## src/rtl/pipelined_rca_addsub_if.sv

```systemverilog
// ----------------------------------------------------------------------------
// pipelined_rca_addsub_if
//
// Stream bundle for the pipelined ripple-carry adder/subtractor.
//
// Signals
//   a, b       WIDTH  operands
//   cin        1      carry-in (add) / borrow-in (subtract)
//   sub        1      0 = add, 1 = subtract
//   in_valid   1      producer offers an operation
//   in_ready   1      adder accepts an operation this cycle
//   sum        WIDTH  result
//   cout       1      raw carry-out of the MSB (subtract: 1 = no borrow)
//   ovf        1      signed two's-complement overflow
//   out_valid  1      sum/cout/ovf are valid
//   out_ready  1      consumer takes the result
//
// Modports
//   master  producer/consumer side (drives operands and out_ready)
//   slave   adder side
// ----------------------------------------------------------------------------
interface pipelined_rca_addsub_if #(
    parameter int WIDTH = 16
);
    logic [WIDTH-1:0] a;
    logic [WIDTH-1:0] b;
    logic             cin;
    logic             sub;
    logic             in_valid;
    logic             in_ready;
    logic [WIDTH-1:0] sum;
    logic             cout;
    logic             ovf;
    logic             out_valid;
    logic             out_ready;

    modport master (
        output a, b, cin, sub, in_valid, out_ready,
        input  in_ready, sum, cout, ovf, out_valid
    );

    modport slave (
        input  a, b, cin, sub, in_valid, out_ready,
        output in_ready, sum, cout, ovf, out_valid
    );
endinterface

```

## src/rtl/pipelined_rca_addsub.sv

```systemverilog
// ----------------------------------------------------------------------------
// pipelined_rca_addsub
//
// Parametrised pipelined ripple-carry adder/subtractor. The WIDTH-bit
// operation is cut into STAGES slices of SW = WIDTH/STAGES bits; stage k
// ripples slice k and registers the slice carry for stage k+1. Operands,
// partially built sum and mode travel down the pipe alongside the carry.
// Latency is STAGES cycles, throughput one operation per cycle, and a single
// global stall (out_valid & ~out_ready) freezes every stage.
//
// Parameters
//   WIDTH   operand/result width (>= 2)
//   STAGES  pipeline depth, must divide WIDTH
//
// Ports
//   clk   rising-edge clock
//   rst   synchronous, active-high reset; discards everything in flight
//   bus   slave side of pipelined_rca_addsub_if (operands, result, handshake)
// ----------------------------------------------------------------------------
module pipelined_rca_addsub #(
    parameter int WIDTH  = 16,
    parameter int STAGES = 4
) (
    input  logic                  clk,
    input  logic                  rst,
    pipelined_rca_addsub_if.slave bus
);
    localparam int SW = WIDTH / STAGES;

    // One pipeline entry. b is stored already inverted for subtract, so the
    // downstream stages never need to know the mode. cm is the carry into the
    // top bit of the slice just processed; only the last stage's copy matters
    // (it is the carry into the MSB used for the overflow flag).
    typedef struct packed {
        logic             v;
        logic [WIDTH-1:0] a;
        logic [WIDTH-1:0] b;
        logic [WIDTH-1:0] s;
        logic             c;
        logic             cm;
    } stage_t;

    logic   stall;
    stage_t in_st;

    // Subtract is a + ~b + ~cin: invert b and the incoming carry at capture.
    always_comb begin
        in_st.v  = bus.in_valid;
        in_st.a  = bus.a;
        in_st.b  = bus.sub ? ~bus.b : bus.b;
        in_st.s  = '0;
        in_st.c  = bus.sub ? ~bus.cin : bus.cin;
        in_st.cm = 1'b0;
    end

    for (genvar k = 0; k < STAGES; k++) begin : g_stage
        stage_t src;
        stage_t nxt;
        stage_t q;

        if (k == 0) begin : g_first
            assign src = in_st;
        end else begin : g_next
            assign src = g_stage[k-1].q;
        end

        // Full-adder ripple across bits [k*SW +: SW]; everything else passes.
        always_comb begin
            logic c;
            // NOTE: every variable is assigned before any conditional path so
            // no latch can be inferred in this combinational block.
            nxt = src;
            c   = src.c;
            for (int i = 0; i < SW; i++) begin
                nxt.cm           = c;
                nxt.s[k*SW + i]  = src.a[k*SW + i] ^ src.b[k*SW + i] ^ c;
                c                = (src.a[k*SW + i] & src.b[k*SW + i])
                                 | (c & (src.a[k*SW + i] ^ src.b[k*SW + i]));
            end
            nxt.c = c;
        end

        // NOTE: state registers use non-blocking assignments so every stage
        // samples its neighbour's pre-edge value.
        always_ff @(posedge clk) begin
            if (rst) begin
                // NOTE: data fields are reset too, not just the valid bit,
                // because the output stage must read all zeros during reset.
                q <= '0;
            end else if (!stall) begin
                q <= nxt;
            end
        end
    end

    assign stall         = g_stage[STAGES-1].q.v & ~bus.out_ready;
    assign bus.in_ready  = ~stall;

    assign bus.out_valid = g_stage[STAGES-1].q.v;
    assign bus.sum       = g_stage[STAGES-1].q.s;
    assign bus.cout      = g_stage[STAGES-1].q.c;
    assign bus.ovf       = g_stage[STAGES-1].q.cm ^ g_stage[STAGES-1].q.c;
endmodule

```

## src/flat_wrapper.sv

```systemverilog
// flat-port wrapper written by rule: the top's interface ports become plain ports
module pipelined_rca_addsub_flat 
#(
    parameter int WIDTH  = 16,
    parameter int STAGES = 4
)
  (clk, rst, bus_a, bus_b, bus_cin, bus_sub, bus_in_valid, bus_out_ready, bus_in_ready, bus_sum, bus_cout, bus_ovf, bus_out_valid);
  pipelined_rca_addsub_if #(.WIDTH(WIDTH)) bus_i ();
  input  logic clk;
  input  logic rst;
  input wire logic [$bits(bus_i.a)-1:0] bus_a;
  input wire logic [$bits(bus_i.b)-1:0] bus_b;
  input wire logic [$bits(bus_i.cin)-1:0] bus_cin;
  input wire logic [$bits(bus_i.sub)-1:0] bus_sub;
  input wire logic [$bits(bus_i.in_valid)-1:0] bus_in_valid;
  input wire logic [$bits(bus_i.out_ready)-1:0] bus_out_ready;
  output wire logic [$bits(bus_i.in_ready)-1:0] bus_in_ready;
  output wire logic [$bits(bus_i.sum)-1:0] bus_sum;
  output wire logic [$bits(bus_i.cout)-1:0] bus_cout;
  output wire logic [$bits(bus_i.ovf)-1:0] bus_ovf;
  output wire logic [$bits(bus_i.out_valid)-1:0] bus_out_valid;
  assign bus_i.a = bus_a;
  assign bus_i.b = bus_b;
  assign bus_i.cin = bus_cin;
  assign bus_i.sub = bus_sub;
  assign bus_i.in_valid = bus_in_valid;
  assign bus_i.out_ready = bus_out_ready;
  assign bus_in_ready = bus_i.in_ready;
  assign bus_sum = bus_i.sum;
  assign bus_cout = bus_i.cout;
  assign bus_ovf = bus_i.ovf;
  assign bus_out_valid = bus_i.out_valid;
  pipelined_rca_addsub #(.WIDTH(WIDTH), .STAGES(STAGES)) u_core (.clk(clk), .rst(rst), .bus(bus_i));
endmodule
```

## config.mk

```make
export PLATFORM = ihp-sg13g2
export DESIGN_NAME = pipelined_rca_addsub_flat
export DESIGN_NICKNAME = d
export VERILOG_FILES = /design/src/rtl/pipelined_rca_addsub_if.sv /design/src/rtl/pipelined_rca_addsub.sv /design/src/flat_wrapper.sv
export SDC_FILE = /design/constraint.sdc
export NUM_CORES = 1
export LEC_CHECK = 0
export CAP_MARGIN = 0
export CORE_MARGIN = 25
export CORE_UTILIZATION = 35
export CTS_CLUSTER_SIZE = 5
export DETAILED_ROUTE_END_ITERATION = 8
export DONT_BUFFER_PORTS = 1
export PLACE_DENSITY = 0.47
export SYNTH_ARGS = -nofsm -noshare
export SYNTH_HDL_FRONTEND = slang
export SYNTH_SLANG_ARGS = --single-unit
```

## constraint.sdc

```tcl
create_clock -name clk -period 1.55 [get_ports clk]
set_input_delay 0.31 -clock clk [delete_from_list [all_inputs] [get_ports clk]]
set_output_delay 0.31 -clock clk [all_outputs]
set_load 0.1 [all_outputs]
```

After elaboration in Yosys (flattened, before gate mapping)
Index checks and enable logic that the tools add are counted.
{"block": "word_totals", "reg_bits": 145, "in_bits": 38, "out_inout_bits": 20, "elab_cells": 107}
{"block": "classes", "mux": 2, "n_bitwise": 86}
{"op": "$and 1x1->1", "count": 33}
{"op": "$xor 1x1->1", "count": 33}
{"op": "$mux 16", "count": 1}
{"op": "$not 16->16", "count": 1}
{"op": "$or 1x1->1", "count": 16}
{"op": "$not 1->1", "count": 3}
{"op": "$mux 1", "count": 1}

Depth between registers and ports, before layout
Gate-level depths: netlist of the first run.
{"block": "logic_depth", "ltp_word": 11, "mapped_depth": 7, "mapped_depth_nobuf": 6}

Worst setup path before layout of the first run
Ideal clock, no wire load.
{"block": "synth_path", "path_type": "register -> output", "startpoint": "reg u_core.g_stage[3].q, in the netlist u_core.bus.cout", "endpoint": "out bus_ovf", "t_arrival_ps": 1249, "required_time_ps": 1240, "path_slack_ps": -9, "path_stages_with_launch": 2, "path_buffers": 0, "path_cell_list": "dfrbpq_1 -> xor2_1"}
{"block": "synth_between", "elab_chain_cells": 1}
{"item": "start: declaration", "line_no": "pipelined_rca_addsub.sv:59", "rtl": "stage_t q;"}
{"item": "start signal: assignment", "line_no": "pipelined_rca_addsub.sv:91", "rtl": "q <= nxt;"}
{"item": "$xor 1x1->1", "line_no": "pipelined_rca_addsub.sv:102", "rtl": "assign bus.ovf = g_stage[STAGES-1].q.cm ^ g_stage[STAGES-1].q.c;"}
{"item": "end: declaration", "line_no": "flat_wrapper.sv:20", "rtl": "output wire logic [$bits(bus_i.ovf)-1:0] bus_ovf;"}
No other way between the ends.

Worst setup path in the final report of the first run
{"block": "layout_path", "startpoint": "reg u_core.g_stage[3].q, in the netlist u_core.bus.out_valid", "endpoint": "out bus_in_ready"}
{"block": "layout_between", "elab_chain_cells": 2}
{"item": "$and 1x1->1", "line_no": "pipelined_rca_addsub.sv:96", "rtl": "assign stall = g_stage[STAGES-1].q.v & ~bus.out_ready;"}
{"item": "$not 1->1", "line_no": "pipelined_rca_addsub.sv:97", "rtl": "assign bus.in_ready = ~stall;"}
{"item": "end: declaration", "line_no": "flat_wrapper.sv:17", "rtl": "output wire logic [$bits(bus_i.in_ready)-1:0] bus_in_ready;"}
No other way between the ends.

==> results.sh, run 1 <==
export IMPL_status="finished, violations left"
export IMPL_violations="max-fanout violations"
export IMPL_yosys_area_top_type_share=0.544
export IMPL_synthMuxAreaShare=0
export IMPL_port_buffers=0
export IMPL_drc_errors=0
export IMPL_synth_compound_area_frac=0.118
export IMPL_grt_pass1_vias=3836
export IMPL_synth_area_per_cell_sq_um=15.9
export IMPL_cp_required_ns=1.24
export IMPL_first_iter_violations=156
export IMPL_hpwl_microns=11100
export IMPL_cts_resized=0
export IMPL_worst_hold_path_type="in2reg"
export IMPL_n_fill_cell=1536
export IMPL_postCtsSetupBuffers=0
export IMPL_timing_setup_tns_ns=0
export IMPL_via_per_inst=5.33
export IMPL_place_gp_congestion=0.498
export IMPL_ios=58
export IMPL_cts_tree="done"
export IMPL_fin_crit_ns=1.41
export IMPL_final_cell_area_sq_um=10200
export IMPL_synthSimpleGateAreaFrac=0.212
export IMPL_criticalPathCategory="reg2out"
export IMPL_core_area_sq_um=24400
export IMPL_finalSetupViolCount=0
export IMPL_start_util=0.358
export IMPL_synth_xor_area_frac=0.0714
export IMPL_synthToLayoutAreaGrowth_pct=16.2
export IMPL_grt_max_degree=90
export IMPL_pre_cts_ws_ns=0.228
export IMPL_clock_root_buffer="buf_8"
export IMPL_clock_latency_ns=0.30
export IMPL_max_slew_margin=0.819
export IMPL_grt_ovfl_total=0
export IMPL_final_cell_mix="nand2_1 (149), dfrbpq_1 (97), tiehi (97)"
export IMPL_grt_pass1_wl_microns=23400
export IMPL_final_common_cell="nand2_1"
export IMPL_die_w_microns=208
export IMPL_maxSlewViolCount=0
export IMPL_synth_distinct_cells=26
export IMPL_cp_arrival_ns=1.10
export IMPL_drtPass1Iterations=6
export IMPL_power_density_nw_per_um2=621
export IMPL_syn_area_sq_um=8740
export IMPL_antenna_cells=0
export IMPL_yosysSeqAreaShare=0.544
export IMPL_tightest_slew_ns=0.453
export IMPL_placed_cell_area_sq_um=9330
export IMPL_hold_path_depth=1
export IMPL_max_freq_ghz=0.711
export IMPL_cts_buffer_depth=2
export IMPL_ys_warn_count=1
export IMPL_fin_crit_sh=0.907
export IMPL_drv_cap=0
export IMPL_wire_per_inst_microns=22.1
export IMPL_drv_fanout=1
export IMPL_fp_dieArea_sq_um=43300
export IMPL_ctsHoldBuffers=0
export IMPL_yosysTopAreaCell="dfrbpq_1"
export IMPL_synth_comb_area_leader="simple AND/OR/NAND/NOR gates"
export IMPL_endpoint_kind="primary output"
export IMPL_ant_nets=0
export IMPL_start_kind="flop"
export IMPL_fp_dieH_microns=208
export IMPL_fin_nets=692
export IMPL_taps=0
export IMPL_timing_final_ws_setup_ns=0.144
export IMPL_irDropWorstVdd_v=0.00809
export IMPL_r2r_cells=6
export IMPL_antenna_found_initial=0
export IMPL_p_leak_nw=929
export IMPL_clkTransAtPathRegs_ns=0.03
export IMPL_gr_usage_all_layers=0.0481
export IMPL_drive_gt1_frac=0.0345
export IMPL_grt_setup_unrepaired="false"
export IMPL_htreeDepth=4
export IMPL_hold_slack_ns=0.0674
export IMPL_route_vias_total=3557
export IMPL_hold_viol_final=0
export IMPL_ys_seq_elements=97
export IMPL_clock_sinks=97
export IMPL_worstPathMaxFanout=4
export IMPL_wl_microns=14700
export IMPL_cts_buffers_inserted=17
export IMPL_synthesis_instances=551
export IMPL_rows=41
export IMPL_synth_area_leaders="dfrbpq_1 (54%), nand2_1 (12%), a21oi_1 (9.0%), xnor2_1 (4.2%), buf_1 (3.7%)"
export IMPL_skew_ns=0.00389
[cell type report]
cell class	count	area, sq um	share of cell area
clock buffers	17	749	0.0738
clock inverters	15	81.6	0.00804
inverters	7	38.1	0.00375
multi-input cells	393	3510	0.346
flip-flops and latches	97	4750	0.468
tie cells	97	704	0.0693
repair buffers	41	319	0.0314
[power by group]
part           internal (mW)  switching (mW)
logic                  0.116           0.151
registers               3.57           0.115
clock network           1.57           0.781
total                   5.26            1.05
[flip-flops by register name, summed over array words and instances (netlist names)]
| signal | cells |
|---|---|
| u_core.g_stage.q | 79 |
| u_core.bus.sum | 16 |
| u_core.bus.cout | 1 |
| u_core.bus.out_valid | 1 |
[per-layer routing]
layer	part of all wire	routed length, microns	global-route usage	vias to the layer above
Metal1	-	-	-	1981
Metal2	0.49	7250	0.106	1548
Metal3	0.50	7400	0.0883	26
Metal4	0.0056	82	0	2
Metal5	0.00020	3	0	-
[cells by family (layout without fill, tap and decap cells)]
kind of cell,Yosys count,count (layout)
flops,97,97
buf+inv,60,80
other cells,1,97
simple gates,238,238
compound gates,112,112
xor+xnor,43,43
[cell usage after synthesis]
| cell type | n |
|---|---|
| a21o_1 | 4 |
| a21oi_1 | 87 |
| a22oi_1 | 2 |
| and2_1 | 1 |
| and3_1 | 4 |
| buf_1 | 44 |
| buf_2 | 7 |
| buf_8 | 2 |
| dfrbpq_1 | 97 |
| inv_1 | 7 |
| nand2_1 | 149 |
| nand2b_1 | 1 |
| nand3_1 | 2 |
| nand4_1 | 1 |
| nor2_1 | 44 |
| nor2b_1 | 5 |
| nor3_1 | 25 |
| nor4_1 | 1 |
| nor4_2 | 1 |
| o21ai_1 | 19 |
| or2_2 | 1 |
| or3_1 | 1 |
| or4_1 | 2 |
| tiehi | 1 |
| xnor2_1 | 25 |
| xor2_1 | 18 |
[critical path, cell delays in order (launching register included)]
cell and delay [ns]:
dfrbpq_1 0.18, nor2b_1 0.16, inv_1 0.13, buf_1 0.33
[through the flow]
| step | utilization | instances | total power [mW] |
|---|---|---|---|
| 3_5_place_dp | 0.382 | 635 | 3.98 |
| 4_1_cts | 0.416 | 667 | 6.37 |
| 2_1_floorplan | - | 647 | 3.95 |
| 5_1_grt | 0.416 | 667 | 6.52 |
| 6_report | 0.416 | 667 | 6.31 |
| 3_3_place_gp | 0.382 | 635 | 3.98 |
[worst paths after layout]
check / from / end / slack, ns
worst max-delay path: u_core.bus.out_valid / bus_in_ready / 0.14
worst min-delay path: rst / u_core.g_stage[2].q[2] / 0.07
worst max register to register: u_core.bus.out_valid / u_core.g_stage[0].q[25] / 0.35
worst min register to register: u_core.g_stage[2].q[5] / u_core.g_stage[2].q[5] / 0.29
Power figures use the tool's default switching activity.
==> run 2: changes to the inputs <==
--- a/config.mk
+++ b/config.mk
@@ -5,7 +5,7 @@
 export SDC_FILE = /design/constraint.sdc
 export NUM_CORES = 1
 export LEC_CHECK = 0
-export CAP_MARGIN = 0
+export CAP_MARGIN = 20
 export CORE_MARGIN = 25
 export CORE_UTILIZATION = 35
 export CTS_CLUSTER_SIZE = 5
==> constraint.sdc (replaced) <==
create_clock -name clk -period 1.55 [get_ports clk]
set_input_delay 0.2325 -clock clk [delete_from_list [all_inputs] [get_ports clk]]
set_output_delay 0.2325 -clock clk [all_outputs]
set_load 0.1 [all_outputs]
==> results.sh, run 2 (synthesis gave the netlist of run 1 again) <==
export IMPL_drv_cap=0
export IMPL_fin_crit_sh=0.842
export IMPL_tightest_slew_ns=0.464
export IMPL_clock_latency_ns=0.30
export IMPL_via_per_inst=5.23
export IMPL_top_register="u_core.g_stage.q"
export IMPL_gr_usage_all_layers=0.0480
export IMPL_fp_dieArea_sq_um=43300
export IMPL_r2r_end="u_core.bus.sum[0]"
export IMPL_core_area_sq_um=24400
export IMPL_clock_root_buffer="buf_8"
export IMPL_grt_setup_unrepaired="false"
export IMPL_maxSlewViolCount=0
export IMPL_criticalPathCategory="reg2out"
export IMPL_drtPass1Iterations=4
export IMPL_htreeDepth=4
export IMPL_antenna_cells=0
export IMPL_drive_gt1_frac=0.0355
export IMPL_hold_slack_ns=-0.00498
export IMPL_fin_crit_ns=1.31
export IMPL_drc_errors=0
export IMPL_placed_cell_area_sq_um=9380
export IMPL_dp_cells=644
export IMPL_grt_ovfl_total=0
export IMPL_wl_microns=14600
export IMPL_irDropWorstVdd_v=0.0329
export IMPL_finalSetupViolCount=0
export IMPL_clock_sinks=97
export IMPL_worst_hold_path_type="in2reg"
export IMPL_endpoint_kind="primary output"
export IMPL_fin_nets=701
export IMPL_rr_startpoint="u_core.bus.out_valid"
export IMPL_ios=58
export IMPL_worstPathMaxFanout=8
export IMPL_p_leak_nw=921
export IMPL_final_cell_area_sq_um=10200
export IMPL_taps=0
export IMPL_max_slew_margin=0.815
export IMPL_ctsHoldBuffers=0
export IMPL_worstHoldEndpoint="u_core.bus.sum[0]"
export IMPL_cts_tree="done"
export IMPL_fp_dieH_microns=208
export IMPL_clkTransAtPathRegs_ns=0.03
export IMPL_skew_ns=0.00399
export IMPL_start_util=0.358
export IMPL_r2r_setup_slack_ns=0.36
export IMPL_cts_resized=0
export IMPL_port_buffers=0
export IMPL_first_iter_violations=83
export IMPL_power_density_nw_per_um2=615
export IMPL_timing_setup_tns_ns=0
export IMPL_cp_arrival_ns=1.07
export IMPL_start_kind="flop"
export IMPL_max_freq_ghz=0.766
export IMPL_status="finished, violations left"
export IMPL_stdcell_count=676
export IMPL_route_vias_total=3533
export IMPL_violations="negative hold slack, max-fanout violations"
export IMPL_place_gp_congestion=0.495
export IMPL_hold_viol_final=7
export IMPL_drv_fanout=1
export IMPL_rows=41
export IMPL_grt_pass1_vias=3814
export IMPL_grt_max_degree=90
export IMPL_hold_path_depth=1
export IMPL_final_cell_mix="nand2_1 (149), dfrbpq_1 (97), tiehi (97)"
export IMPL_die_w_microns=208
export IMPL_hpwl_microns=11100
export IMPL_cts_buffers_inserted=17
export IMPL_cts_buffer_depth=2
export IMPL_grt_pass1_wl_microns=23700
export IMPL_r2r_cells=6
export IMPL_postCtsSetupBuffers=0
export IMPL_cp_required_ns=1.32
export IMPL_hold_start="rst"
export IMPL_antenna_found_initial=0
export IMPL_wire_per_inst_microns=21.6
export IMPL_synthToLayoutAreaGrowth_pct=16.9
export IMPL_ant_nets=0
export IMPL_largest_reg_flops=79
export IMPL_final_common_cell="nand2_1"
run 2: stage by stage:
step / util / total power [mW] / setup WS, ns
final: 0.419 / 6.29 / 0.245
after global routing: 0.419 / 6.50 / 0.113
after CTS: 0.419 / 6.36 / 0.0311
after detailed placement: 0.385 / 3.99 / 0.285
after global placement: 0.385 / 3.98 / 0.337
after floorplan: - / 3.95 / 0.0683
run 2: layout make-up:
type	instances	area, sq um
fill	1561	14200
sequential	97	4750
multi-input combinational	393	3520
clock buffer	17	749
tie	97	704
timing repair buffer	50	374
clock inverter	15	81.6
inverter	7	39.9
run 2: worst max-delay path by stage:
stage / slack, ns / startpoint / end / cells after the start
after floorplan: 0.07 / u_core.bus.cout / bus_ovf / 1
after global placement: 0.34 / bus_out_ready / u_core.bus.sum[0] / 6
after detailed placement: 0.29 / bus_out_ready / u_core.bus.sum[0] / 6
after CTS: 0.03 / u_core.bus.out_valid / bus_in_ready / 4
after global routing: 0.11 / u_core.bus.out_valid / bus_in_ready / 4
final: 0.24 / u_core.bus.out_valid / bus_in_ready / 4
run 2: worst max-delay path, stage by stage (launching register included):
cell and delay (ns):
dfrbpq_1 0.18, nor2b_2 0.16, inv_2 0.09, buf_1 0.15, buf_4 0.19
run 2: metal layers:
metal / routed length (microns) / up-vias / global-route usage
Metal4: 60 / 0 / 0
Metal1: - / 2008 / -
Metal3: 7230 / 8 / 0.0844
Metal5: 0 / - / 0
Metal2: 7330 / 1517 / 0.110
run 2: where the power goes:
part	internal [mW]	switching [mW]	total, mW
combinational	0.119	0.193	0.311
clock	1.57	0.760	2.33
sequential	3.57	0.0724	3.64
total	5.26	1.02	6.29
